===== src/rtl/alarm_set_ctrl.sv =====
// Alarm clock setting controller: mode/increment key FSM that edits the clock and
// alarm times through shadow registers, plus alarm match detection and bell timing.
`timescale 1ns/1ps

module alarm_set_ctrl #(
  parameter logic [7:0] RING_SEC = 8'd60
) (
  input  logic       CP,
  input  logic       nCR,
  input  logic       TICK_1,
  input  logic       KEY_MODE,
  input  logic       KEY_INC,
  input  logic       KEY_STOP,
  input  logic [7:0] TIME_H,
  input  logic [7:0] TIME_M,
  input  logic [7:0] TIME_S,
  output logic [7:0] D_H,
  output logic [7:0] D_M,
  output logic [7:0] D_S,
  output logic       PE_CLK,
  output logic [7:0] ALM_H,
  output logic [7:0] ALM_M,
  output logic [2:0] MODE,
  output logic       ALM_EN,
  output logic       RING
);

  typedef enum logic [2:0] {
    StRun   = 3'd0,
    StClkH  = 3'd1,
    StClkM  = 3'd2,
    StAlmSh = 3'd3,
    StAlmSm = 3'd4
  } state_e;

  state_e     state_q;
  logic [7:0] sh_q, sm_q, alm_h_q, alm_m_q, pe_h_q, pe_m_q, ring_cnt_q;
  logic       pe_clk_q, alm_en_q, ring_q;
  logic [2:0] key_q, key_qq;
  logic       mode_ev, inc_ev, stop_ev, trigger;

  // BCD hour increment, 00..23 with wrap.
  function automatic logic [7:0] inc_hour(input logic [7:0] h);
    if (h >= 8'h23)          return 8'h00;
    else if (h[3:0] >= 4'd9) return {h[7:4] + 4'd1, 4'd0};
    else                     return h + 8'd1;
  endfunction

  // BCD minute increment, 00..59 with wrap.
  function automatic logic [7:0] inc_min(input logic [7:0] m);
    if (m >= 8'h59)          return 8'h00;
    else if (m[3:0] >= 4'd9) return {m[7:4] + 4'd1, 4'd0};
    else                     return m + 8'd1;
  endfunction

  always_ff @(posedge CP or negedge nCR) begin
    if (!nCR) begin
      key_q  <= 3'b000;
      key_qq <= 3'b000;
    end else begin
      key_q  <= {KEY_STOP, KEY_INC, KEY_MODE};
      key_qq <= key_q;
    end
  end

  assign mode_ev = key_q[0] & ~key_qq[0];
  assign inc_ev  = key_q[1] & ~key_qq[1];
  assign stop_ev = key_q[2] & ~key_qq[2];

  always_ff @(posedge CP or negedge nCR) begin
    if (!nCR) begin
      state_q  <= StRun;
      sh_q     <= 8'h00;
      sm_q     <= 8'h00;
      alm_h_q  <= 8'h00;
      alm_m_q  <= 8'h00;
      pe_h_q   <= 8'h00;
      pe_m_q   <= 8'h00;
      pe_clk_q <= 1'b0;
    end else begin
      pe_clk_q <= 1'b0;
      // MODE has priority; a coincident INC is dropped.
      case (state_q)
        StRun: begin
          if (mode_ev) begin
            state_q <= StClkH;
            sh_q    <= TIME_H;
            sm_q    <= TIME_M;
          end
        end
        StClkH: begin
          if (mode_ev)     state_q <= StClkM;
          else if (inc_ev) sh_q    <= inc_hour(sh_q);
        end
        StClkM: begin
          if (mode_ev) begin
            state_q  <= StAlmSh;
            pe_clk_q <= 1'b1;
            pe_h_q   <= sh_q;
            pe_m_q   <= sm_q;
            sh_q     <= alm_h_q;
            sm_q     <= alm_m_q;
          end else if (inc_ev) begin
            sm_q <= inc_min(sm_q);
          end
        end
        StAlmSh: begin
          if (mode_ev)     state_q <= StAlmSm;
          else if (inc_ev) sh_q    <= inc_hour(sh_q);
        end
        StAlmSm: begin
          if (mode_ev) begin
            state_q <= StRun;
            alm_h_q <= sh_q;
            alm_m_q <= sm_q;
          end else if (inc_ev) begin
            sm_q <= inc_min(sm_q);
          end
        end
        default: state_q <= StRun;
      endcase
    end
  end

  assign trigger = TICK_1 & alm_en_q & ~ring_q & (TIME_H == alm_h_q) & (TIME_M == alm_m_q) &
                   (TIME_S == 8'h00);

  always_ff @(posedge CP or negedge nCR) begin
    if (!nCR) begin
      alm_en_q   <= 1'b0;
      ring_q     <= 1'b0;
      ring_cnt_q <= 8'd0;
    end else if (stop_ev) begin
      // STOP silences the bell if ringing, otherwise arms/disarms; it beats a trigger.
      if (ring_q) begin
        ring_q     <= 1'b0;
        ring_cnt_q <= 8'd0;
      end else begin
        alm_en_q <= ~alm_en_q;
      end
    end else if (ring_q) begin
      if (TICK_1) begin
        if (ring_cnt_q <= 8'd1) begin
          ring_q     <= 1'b0;
          ring_cnt_q <= 8'd0;
        end else begin
          ring_cnt_q <= ring_cnt_q - 8'd1;
        end
      end
    end else if (trigger) begin
      ring_q     <= 1'b1;
      ring_cnt_q <= RING_SEC;
    end
  end

  assign PE_CLK = pe_clk_q;
  assign D_H    = pe_clk_q ? pe_h_q : sh_q;
  assign D_M    = pe_clk_q ? pe_m_q : sm_q;
  assign D_S    = 8'h00;
  assign ALM_H  = alm_h_q;
  assign ALM_M  = alm_m_q;
  assign MODE   = state_q;
  assign ALM_EN = alm_en_q;
  assign RING   = ring_q;

endmodule


===== config.mk =====
export PLATFORM = ihp-sg13g2
export DESIGN_NAME = alarm_set_ctrl
export DESIGN_NICKNAME = d
export VERILOG_FILES = /design/src/rtl/alarm_set_ctrl.sv
export SDC_FILE = /design/constraint.sdc
export NUM_CORES = 1
export LEC_CHECK = 0
export BUFFER_PORTS_ARGS = -buffer_cell sg13g2_buf_2
export CORE_MARGIN = 20
export CORE_UTILIZATION = 57
export CTS_CLUSTER_DIAMETER = 200
export DETAILED_ROUTE_END_ITERATION = 10
export PLACE_DENSITY = 0.92
export SLEW_MARGIN = 20
export SYNTH_ARGS = -nofsm -noshare
export SYNTH_HDL_FRONTEND = slang
export SYNTH_SLANG_ARGS = --single-unit
export TNS_END_PERCENT = 100

===== constraint.sdc =====
create_clock -name CP -period 1.5 [get_ports CP]
set_clock_uncertainty 0.05 [all_clocks]
set_input_delay 0 -clock CP [delete_from_list [all_inputs] [get_ports CP]]
set_output_delay 0 -clock CP [all_outputs]
set_load 0.05 [all_outputs]

# [Yosys cells after proc, flatten, opt, wreduce, memory -nomap -nowiden]
# Index checks and enable logic that the tools add are counted.
[op_classes] eq_ne=16 muxes=35 n_addsub=5 n_lt_le_gt_ge=5 n_reduce_logical=13 bitwise_logic=13
[op_table] operator="$mux 8" count=20
[op_table] operator="$pmux 8 s3" count=2
[op_table] operator="$add 8x1->8 const B" count=2
[op_table] operator="$eq 8x8->1" count=2
[op_table] operator="$ne 2x2->1 const B" count=8
[op_table] operator="$mux 3" count=5
[op_table] operator="$pmux 3 s5" count=1
[op_table] operator="$reduce_and 5->1" count=2
[op_table] operator="$add 4x1->4 const B" count=2
[op_table] operator="$and 1x1->1" count=8
[op_table] operator="$ge 4x4->1 const B" count=2
[op_table] operator="$ge 8x6->1 const B" count=1
[op_table] operator="$ge 8x7->1 const B" count=1
[op_table] operator="$le 8x1->1 const B" count=1
[op_table] operator="$logic_not 8->1" count=1
[op_table] operator="$sub 8x1->8 const B" count=1
[op_table] operator="$mux 1" count=7
[op_table] operator="$eq 3x2->1 const B" count=2
[op_table] operator="$reduce_and 2->1" count=3
[op_table] operator="$reduce_and 3->1" count=2
[op_table] operator="$reduce_bool 3->1" count=2
[op_table] operator="$not 1->1" count=5
[op_table] operator="$eq 3x1->1 const B" count=1
[op_table] operator="$eq 3x3->1 const B" count=1
[op_table] operator="other kinds (5)" count=5
[totals] word_cells=100 reg_bits=68 output_inout_bits=46

# [Logic depth before layout (Yosys ltp)]
# Gate-level depths: netlist (run 1).
[depth] ltp_word=8 depth_mapped=7 ltp_nobuf=5

# [Worst setup path after synthesis (run 1)]
# OpenSTA, ideal clock, no wires.
[synth_timing] kind="register -> register" from="reg state_q[1], in the netlist MODE[1]" to="reg sm_q[1]" n_path_buf=1 period_less_slack_ps=1246 setup_slack_ps=254 setup_time_ps=130 arrival_time_ps=1065 stages_incl_launch_ff=7 cell_sequence="dfrbpq_1 -> buf_16 -> nor2b_2 -> a21oi_2 -> nor3_2 -> a221oi_1 -> o21ai_1"
[synth_between] elab_chain_len=3
[synth_lines] element="from (decl)" line="36" text="state_e state_q;"
[synth_lines] element="from (signal assigned)" line="72" text="state_q <= StRun;"
[synth_lines] element="from (signal assigned)" line="86" text="state_q <= StClkH;"
[synth_lines] element="from (signal assigned)" line="92" text="if (mode_ev) state_q <= StClkM;"
[synth_lines] element="$eq 3x3->1 (tied with other cells)" line="83" text="case (state_q)"
[synth_lines] element="$ne 2x2->1 (no source line) / $reduce_bool 3->1 (equally long branches)"
[synth_lines] element="$reduce_and 3->1 (no source line)"
[synth_lines] element="to (signal assigned)" line="102" text="sm_q <= alm_m_q;"
[synth_lines] element="to (signal assigned)" line="104" text="sm_q <= inc_min(sm_q);"
[synth_lines] element="to (signal assigned)" line="117" text="sm_q <= inc_min(sm_q);"
[synth_lines] element="to (decl)" line="37" text="logic [7:0] sh_q, sm_q, alm_h_q, alm_m_q, pe_h_q, pe_m_q, ring_cnt_q;"
# Parallel ways exist; a longest one is shown, timed or not.
# A chain may end at the register's enable or synchronous reset.

# [Worst setup path in the final report (run 1)]
[layout_timing] from="in TIME_S[0]" to="reg ring_cnt_q[2]"
[layout_between] elab_chain_len=4
[layout_lines] element="from (decl)" line="16" text="input logic [7:0] TIME_S,"
[layout_lines] element="$logic_not 8->1" line="126" text="(TIME_S == 8'h00);"
[layout_lines] element="$and 1x1->1" line="125" text="assign trigger = TICK_1 & alm_en_q & ~ring_q & (TIME_H == alm_h_q) & (TIME_M == alm_m_q) &"
[layout_lines] element="$reduce_bool 2->1 (no source line)"
[layout_lines] element="$reduce_and 3->1 (no source line)"
[layout_lines] element="to (signal assigned)" line="147" text="ring_cnt_q <= ring_cnt_q - 8'd1;"
[layout_lines] element="to (decl)" line="37"
# Every way passes these cells.

==> metrics.cfg, run 1 <==
[outcome]
status = complete, but fails checks
violations = max-fanout violations

[hold_path]
hold_class = primary input to flop

[drt]
drc = 0
drt_iter0_markers = 391
drtPass1Iterations = 5
finalWirelength_um = 15560
via_count = 3613
wl_per_cell_um = 29.41
via_per_inst = 6.830
ant_nets = 0

[synthesis]
yosysMostFrequentCell = dfrbpq_1
yosys.area.top_type = dfrbpq_1
syn_area_per_cell_um2 = 17.56
yosysUniqueCellTypes = 38
synth_top_cell_area_share_pct = 47.32
syn_inst = 401
synth_seq_cells = 68
ys_seq_area_share_pct = 47.32
synthTopCellsByCount = dfrbpq_1, mux2_1, o21ai_1, nand2_1, buf_1
synthesis.area_um2 = 7040
synth_top_cells_by_area = dfrbpq_1, mux2_1, o21ai_1
ys.flop_type = dfrbpq_1
yosysWarnings = 1

[flow_run]
drv_cap = 0

[placed_design]
numPortBuffers = 67
dp_hpwl_um = 11190
place_area_um2 = 7553
globalplace.congestion = 0.5132

[layout]
final_nets = 549
syn2layout_area_growth_pct = 20.31
drive_gt1_share_pct = 19.47
final_area_um2 = 8470
antenna_cells = 0

[timing]
fin_crit_ns = 1.418
hold_viol_final = 0
rsz0062_at_grt = false
worst_slew_pin_slew_ns = 0.3085
max_freq_mhz = 705.2
drv_fanout = 1
setup_viol = 0
fin_setup_tns_ns = 0
drv_slew = 0
slew_headroom_pct = 87.70
fin_crit_sh_pct = 94.54

[worst_setup_path]
cp.arrival_ns = 1.58
cp-start-kind = primary input
critPathSlowestCell = dlygate4sd3_1
crit_required_ns = 1.66
path_max_fanout = 4
crit_type = primary input to flop
slowest_delay_ns = 0.41
end_kind = flop
path_cells = dlygate4sd3_1 > buf_2 > nor4_1 > dlygate4sd3_1 > nand3_1 > nor4_1 > nand3b_1 > nand2_1

[floorplanning]
fp.coreArea_um2 = 11740
num_tap_cells = 0
rows = 28
initial_utilization_pct = 59.99
die_area_um2 = 22840
die_h_um = 151.1
io-pin-count = 76
die_w_um = 151.1

[global_routing]
grt-ovfl-total = 0
grt_max_degree = 17
gr-usage-all-layers_pct = 9.402
antenna_found_initial = 0
grt_pass1_wl_um = 23490
grt_pass1_vias = 3508

[clocking]
cts_max_level = 4
path_clk_slew_ns = 0.03
insertion_delay_ns = 0.34
cts.sinks = 68
cts-buffers-inserted = 17
cts_setup_buffers = 0
cts_tree = done
cts_buffer_depth = 2
cts-root-buf = buf_4

[pwr]
power_per_cell_area_nw_per_um2 = 894.6
p_leak_uw = 0.2693
finalPower_uw = 7577
peakVddDrop_mv = 8.511

-- power by group --
| part | switching [uW] | internal (uW) | total, uW |
|---|---|---|---|
| Combinational | 1560 | 949 | 2500 |
| Sequential | 440 | 3260 | 3700 |
| Clock | 549 | 828 | 1380 |
| Total | 2540 | 5030 | 7580 |
-- worst paths after layout --
kind                       slack [ns]  cells past startpoint  startpoint       endpoint
max                              0.08                      8   TIME_S[0]  ring_cnt_q[2]
min                              0.05                      6   TIME_S[5]           RING
max reg2reg                      0.12                      6     MODE[1]        sm_q[5]
min reg2reg                      0.17                      0    key_q[2]      key_qq[2]
max in group asynchronous        0.64                      4         nCR       ALM_H[7]
min in group asynchronous        0.19                      2         nCR       ALM_M[4]
-- cells in the final DEF (no fill, tap or decap), drive strengths merged --
master,n
a21o,9
a21oi,21
a221oi,8
a22oi,14
and2,8
and3,3
and4,1
buf,118
dfrbpq,68
dlygate4sd3,28
inv,25
mux2,45
nand2,33
nand2b,10
nand3,9
nand3b,1
nand4,5
nor2,17
nor2b,11
nor3,12
nor4,14
o21ai,36
or2,3
or3,2
or4,2
tielo,8
xnor2,2
xor2,16
-- per-stage QoR --
step	instances	hold WS, ns	utilization (%)	worst slack (ns)
after floorplan	408	-0.01777	-	0.2545
after global placement	472	0.04093	64.36	0.2160
after detailed placement	472	0.04159	64.36	0.1431
after CTS	529	0.005509	72.16	0.08951
after global routing	529	0.04916	72.17	0.0002066
final	529	0.04891	72.17	0.08194
-- kinds of logic after synthesis --
| kind of cell | Yosys count | share of synthesized area, % |
|---|---|---|
| multiplexers | 45 | 11.60 |
| AO/OA/AOI/OAI | 88 | 13.09 |
| AND/OR/NAND/NOR | 131 | 17.55 |
| buffers and inverters | 50 | 6.624 |
| XOR/XNOR | 18 | 3.712 |
| other | 1 | 0.1031 |
| flip-flops | 68 | 47.32 |
-- final cells by class --
class	count	area (um2)
clock inverters	12	65.32
tie cells	8	58.06
fillers	497	3266
flip-flops and latches	68	3331
clock buffers	17	391.9
inverters	13	72.58
repair buffers	129	1315
multi-input cells	282	3235
-- layer usage --
metal	share of wire (%)	wire length, um	GRT usage, %
Metal5	0.22	35	0
Metal4	9.0	1408	0.8813
Metal3	41	6397	13.80
Metal2	50	7718	24.25
-- what timing repair did --
item | 4_1_cts | 5_1_grt
hold buffers | 28 | 0
endpoints found under the hold margin | 29 | 0
resized for setup | 0 | 1
setup endpoints to repair | 0 | 1
-- registers in the layout, summed over array words and instances, names as in the netlist --
| signal | cells |
|---|---|
| ALM_EN | 1 |
| ALM_H | 8 |
| PE_CLK | 1 |
| key_q | 3 |
| pe_m_q | 8 |
| sh_q | 8 |
| pe_h_q | 8 |
| ring_cnt_q | 8 |
| MODE | 3 |
| RING | 1 |
| key_qq | 3 |
| ALM_M | 8 |
| sm_q | 8 |
-- critical path: cells and delay by family --
kind                   cells  cell delay (ns)
and+or+nand+nor            5             0.74
buffers and inverters      3             0.85
(Power assumes the default switching activity.)
==> inputs of run 2 (changes only) <==
MAX_ROUTING_LAYER = Metal4   (was default)
TNS_END_PERCENT = 30   (was 100)
==> metrics.cfg, run 2 (synthesized netlist as in run 1, its figures left out) <==
[outcome]
status = complete, but fails checks
violations = max-fanout violations

[pwr]
power_per_cell_area_nw_per_um2 = 894.1  ; about the same
seqPwrFrac_pct = 48.8  ; about the same
p_leak_uw = 0.2693  ; unchanged
p_comb_share_pct = 33.1  ; about the same
netSwitchingFraction_pct = 33.55  ; about the same
p_clk_share_pct = 18.1  ; about the same
internal_power_uw = 5032  ; about the same
p_sw_uw = 2541  ; -0.13%
peakVddDrop_mv = 8.524  ; +0.16%

[floorplanning]
die_area_um2 = 22840  ; unchanged
rows = 28  ; unchanged
die_h_um = 151.1  ; unchanged
initial_utilization_pct = 59.99  ; unchanged
die_w_um = 151.1  ; unchanged
io-pin-count = 76  ; unchanged
num_tap_cells = 0  ; unchanged
fp.coreArea_um2 = 11740  ; unchanged

[placed_design]
dpl_worst_slack_ns = 0.1431  ; unchanged
globalplace.congestion = 0.6347  ; +24%
numPortBuffers = 67  ; unchanged
place_inst = 472  ; unchanged
dp_hpwl_um = 11190  ; unchanged

[timing]
drv_slew = 0  ; unchanged
slew_headroom_pct = 87.65  ; about the same
setup_viol = 0  ; unchanged
fin_crit_ns = 1.422  ; +0.004144 ns
hold_viol_final = 0  ; unchanged
rsz0062_at_grt = false
worst_slew_pin_slew_ns = 0.3096  ; +0.001132 ns
fin_crit_sh_pct = 94.81  ; +0.28 points
drv_fanout = 1  ; unchanged
fin_ws_ns = 0.07780  ; -0.004144 ns
fin_setup_tns_ns = 0  ; unchanged
max_freq_mhz = 703.1  ; -0.29%

[hold_path]
hold_class = primary input to flop

[layout]
finish.utilization_pct = 72.17  ; unchanged
final_common_cell = buf_2
syn2layout_area_growth_pct = 20.31  ; unchanged
antenna_cells = 0  ; unchanged
final_nets = 549  ; unchanged
final_cell_mix = buf_2, dfrbpq_1, mux2_1
instances_no_fill = 529  ; unchanged
drive_gt1_share_pct = 19.47  ; unchanged

[clocking]
cts_max_level = 4  ; unchanged
cts_setup_buffers = 0  ; unchanged
cts_buffer_depth = 2  ; unchanged
cts-buffers-inserted = 17  ; unchanged
insertion_delay_ns = 0.34  ; about the same
path_clk_slew_ns = 0.03  ; about the same
cts-root-buf = buf_4
cts.sinks = 68  ; unchanged
cts_tree = done

[worst_setup_path]
crit_required_ns = 1.66  ; about the same
cp-start-kind = primary input
cp.arrival_ns = 1.58  ; about the same
end_kind = flop
path_max_fanout = 4  ; unchanged
crit_type = primary input to flop

[drt]
drc = 0  ; unchanged
via_count = 3625  ; +0.33%
wl_metal3_um = 6448  ; +0.80%
wl_metal4_um = 1361  ; -3.3%
wl_metal2_um = 7770  ; +0.67%
drt_iter0_markers = 404  ; +3.3%
via_per_inst = 6.853  ; +0.33%
wl_per_cell_um = 29.45  ; +0.13%
finalWirelength_um = 15580  ; +0.13%
ant_nets = 0  ; unchanged
drtPass1Iterations = 5  ; unchanged

[global_routing]
grt-ovfl-total = 0  ; unchanged
antenna_found_initial = 0  ; unchanged
grt_pass1_vias = 3514  ; +0.17%
gr-usage-all-layers_pct = 13.04  ; +3.6 points
grt_pass1_wl_um = 23550  ; +0.25%
grt_max_degree = 17  ; unchanged

[flow_run]
drv_cap = 0  ; unchanged

==> run 2: cell counts in the layout (fill, tap and decap cells not counted) <==
No cell type changed its count.
==> run 2: final cells by class <==
type / instances / area [um2]
sequential: 68 / 3331
fill: 497 / 3266
multi-input combinational: 282 / 3235
timing repair buffer: 129 / 1315
clock buffer: 17 / 391.9
inverter: 13 / 72.58
clock inverter: 12 / 65.32
tie: 8 / 58.06
==> run 2: per-layer routing <==
| metal | share of wire [%] | vias to the layer above | GRT usage (%) |
|---|---|---|---|
| Metal1 | - | 1708 | - |
| Metal2 | 50 | 1673 | 24.47 |
| Metal3 | 41 | 244 | 13.61 |
| Metal4 | 8.7 | 0 | 0.8813 |
| Metal5 | 0 | - | - |
==> run 2: worst max-delay path: stages <==
cell and delay, ns:
dlygate4sd3_1 0.36, buf_2 0.08, nor4_1 0.14, dlygate4sd3_1 0.41, nand3_1 0.10, nor4_1 0.21, nand3b_1 0.21, nand2_1 0.07
==> run 2: timing repair <==
item | 4_1_cts | 5_1_grt
gates resized for setup | 0 | 1
hold buffers | 28 | 0
setup endpoints to repair | 0 | 1
hold endpoints to repair | 29 | 0
==> run 2: through the flow <==
stage	total power [uW]	instance area, um2	hold slack [ns]
floorplan	5503	7091	-0.01777
global placement	6052	7553	0.04093
detailed placement	6137	7553	0.04159
CTS	7544	8468	0.005509
global route	7878	8470	0.05639
finish	7573	8470	0.05413
==> run 2: power groups by stage <==
stage	clock network (uW)	logic, uW	registers, uW
3_5_place_dp	0	2430	3700
6_report	1370	2510	3700
3_3_place_gp	0	2370	3680
4_1_cts	1370	2490	3680
2_1_floorplan	0	1730	3770
5_1_grt	1450	2680	3750
==> run 2: path summary, 6_finish.rpt <==
path                       cells after the start       from       endpoint  slack [ns]
setup reg to reg                               6    MODE[1]        sm_q[5]        0.12
hold / removal                                 6  TIME_S[5]           RING        0.05
hold reg to reg                                0   key_q[2]      key_qq[2]        0.17
min in group asynchronous                      2        nCR       ALM_M[4]        0.20
setup / recovery                               8  TIME_S[0]  ring_cnt_q[5]        0.08
max in group asynchronous                      4        nCR       ALM_H[7]        0.63
==> inputs of run 3 (changes only) <==
ABC_AREA = 1   (was default)
CAP_MARGIN = 20   (was default)
CORE_UTILIZATION = 56   (was 57)
PLACE_DENSITY = 0.91   (was 0.92)
==> metrics.cfg, run 3 <==
[pwr]
peakVddDrop_mv = 12.10  ; +42%
netSwitchingFraction_pct = 36.06  ; +2.5 points
internal_power_uw = 5080  ; +0.96%
seqPwrFrac_pct = 46.8  ; -2.0 points
p_leak_uw = 0.2645  ; -1.8%
p_comb_share_pct = 36.2  ; +3.1 points
p_clk_share_pct = 17.0  ; -1.1 points
power_per_cell_area_nw_per_um2 = 971.0  ; +8.6%
p_sw_uw = 2865  ; +13%

[outcome]
status = complete, but fails checks
violations = max-fanout violations

[drt]
via_per_inst = 6.394  ; -6.7%
drc = 0  ; unchanged
via_count = 3747  ; +3.4%
ant_nets = 0  ; unchanged
wl_per_cell_um = 26.26  ; -11%
drt_iter0_markers = 264  ; -35%
finalWirelength_um = 15390  ; -1.2%
drtPass1Iterations = 5  ; unchanged

[timing]
drv_fanout = 1  ; unchanged
drv_slew = 0  ; unchanged
setup_viol = 0  ; unchanged
fin_crit_sh_pct = 95.71  ; +0.90 points
hold_viol_final = 0  ; unchanged
slew_headroom_pct = 86.24  ; -1.4 points
fin_setup_tns_ns = 0  ; unchanged
fin_crit_ns = 1.436  ; +0.01352 ns
rsz0062_at_grt = false
fin_ws_ns = 0.06428  ; -0.01352 ns
max_freq_mhz = 696.5  ; -0.94%
worst_slew_pin_slew_ns = 0.3451  ; +0.03543 ns

[synthesis]
syn_area_per_cell_um2 = 14.83  ; -16%
yosysUniqueCellTypes = 33  ; -13%
synthXorXnorAreaFrac_pct = 3.924  ; +0.21 points
ys.flop_type = dfrbpq_1
synth_compound_area_share_pct = 15.66  ; +2.6 points
synth_seq_cells = 68  ; unchanged
synthTopCellsByCount = nand2_1, dfrbpq_1, o21ai_1
ys_seq_area_share_pct = 50.03  ; +2.7 points
synth.area.mux_share_pct = 0  ; -12 points
synth_comb_area_leader = simple AND/OR/NAND/NOR gates
yosys.area.top_type = dfrbpq_1
syn_inst = 449  ; +12%
synth_top_cells_by_area = dfrbpq_1, nand2_1, o21ai_1
yosysWarnings = 1  ; unchanged
yosysMostFrequentCell = nand2_1
synth_simple_gate_area_share_pct = 23.41  ; +5.9 points
synthesis.area_um2 = 6659  ; -5.4%
synth_top_cell_area_share_pct = 50.03  ; +2.7 points

[floorplanning]
io-pin-count = 76  ; unchanged
die_h_um = 149.0  ; -1.4%
die_w_um = 149.0  ; -1.4%
rows = 28  ; unchanged
initial_utilization_pct = 58.00  ; -2.0 points
num_tap_cells = 0  ; unchanged
fp.coreArea_um2 = 11480  ; -2.2%
die_area_um2 = 22210  ; -2.7%

[clocking]
cts_buffer_depth = 2  ; unchanged
cts-buffers-inserted = 17  ; unchanged
cts_tree = done
cts.sinks = 68  ; unchanged
insertion_delay_ns = 0.34  ; about the same
cts_max_level = 4  ; unchanged
path_clk_slew_ns = 0.03  ; about the same
cts-root-buf = buf_4

[worst_setup_path]
critPathSlowestCell = dlygate4sd3_1
end_kind = flop
crit_buf_inv = 1  ; -2
cpMostUsedCell = nand3_1
slowest_delay_ns = 0.41  ; about the same
crit_required_ns = 1.66  ; about the same
cp-start-kind = flop
cp_num_cells = 6  ; -2
regToRegSetupSlack_ns = 0.06  ; -0.06 ns
crit_type = flop to flop
cp.arrival_ns = 1.60  ; +0.02 ns
cpLargestDelayFamily = simple AND/OR/NAND/NOR gates
path_max_fanout = 4  ; unchanged
path_cells = xnor2_1 > nand3_1 > nor3_1 > nand2_1 > dlygate4sd3_1 > nand3_1
ff2ff_path_depth = 6  ; unchanged

[hold_path]
min_path_cells = 2  ; -4
hold_class = primary input to flop

[global_routing]
grt-ovfl-total = 0  ; unchanged
grt_pass1_vias = 3562  ; +1.4%
gr-usage-all-layers_pct = 13.47  ; +0.43 points
grt_pass1_wl_um = 23800  ; +1.1%
antenna_found_initial = 0  ; unchanged
grt_max_degree = 17  ; unchanged

[layout]
drive_gt1_share_pct = 16.89  ; -2.6 points
antenna_cells = 0  ; unchanged
final_area_um2 = 8183  ; -3.4%
final_cell_mix = nand2_1, buf_2, dfrbpq_1
final_nets = 606  ; +10%
final_common_cell = nand2_1
syn2layout_area_growth_pct = 22.89

[flow_run]
drv_cap = 0  ; unchanged

[placed_design]
numPortBuffers = 67  ; unchanged
place_area_um2 = 7341  ; -2.8%
dp_hpwl_um = 11550  ; +3.1%
globalplace.congestion = 0.6399  ; +0.82%
dpl_worst_slack_ns = 0.1482  ; +0.005107 ns

run 3: changes by cell type after synthesis, moves of 9 or more:
cell | previous run | this run
mux2_1 | 45 | 0
buf_2 | 10 | 1
nand3_1 | 9 | 19
o21ai_1 | 36 | 46
nor4_1 | 12 | 1
xnor2_1 | 2 | 14
nand2_1 | 31 | 95
inv_1 | 12 | 38
xor2_1 | 16 | 4
a21oi_1 | 17 | 38
nor2_1 | 15 | 38
run 3: power by group through the flow:
stage               clock network [uW]  logic, uW  registers (uW)
finish                            1350       2880            3720
detailed placement                   0       2780            3730
global placement                     0       2700            3690
floorplan                            0       1810            3900
global route                      1450       3110            3770
CTS                               1360       2840            3710
run 3: logic make-up (layout without fill, tap and decap cells):
kind of cell              Yosys count  after routing
and+or+nand+nor                   192            192
AOI/OAI and AO/OA                 107            107
DFF                                68             68
buffers and inverters              63            193
xor gates and xnor gates           18             18
other                               1              8
run 3: path summary, 6_finish.rpt:
check,start,end
worst max-delay path,ALM_M[5],RING
worst min-delay path,KEY_INC,key_q[1]
worst max register to register,ALM_M[5],RING
worst min register to register,key_q[0],key_qq[0]
max in group asynchronous,nCR,ring_cnt_q[4]
min in group asynchronous,nCR,pe_h_q[1]
run 3: timing repair:
| item | 4_1_cts | 5_1_grt |
|---|---|---|
| hold endpoints to repair | 24 | 0 |
| resized for setup | 0 | 2 |
| setup buffers | 0 | 0 |
| setup endpoints to repair | 0 | 7 |
| hold buffers | 23 | 0 |
run 3: area by class of cell:
class / count / area (um2)
flip-flops and latches: 68 / 3331
fillers: 520 / 3299
multi-input cells: 317 / 2870
repair buffers: 123 / 1227
clock buffers: 17 / 391.9
inverters: 41 / 239.5
clock inverters: 12 / 65.32
tie cells: 8 / 58.06
run 3: per-layer routing:
metal | up-vias | wire length (um) | track usage (%)
Metal5 | - | 0 | -
Metal4 | 0 | 1402 | 1.099
Metal3 | 238 | 5977 | 12.97
Metal2 | 1692 | 8010 | 26.52
Metal1 | 1817 | - | -
run 3: through the flow:
stage	instances	hold WS (ns)	util [%]	power, uW
2_1_floorplan	456	-0.01777	-	5707
3_3_place_gp	534	0.04157	63.94	6388
3_5_place_dp	534	0.04139	63.94	6512
4_1_cts	586	0.05827	71.19	7912
5_1_grt	586	0.04793	71.27	8326
6_report	586	0.07471	71.27	7946
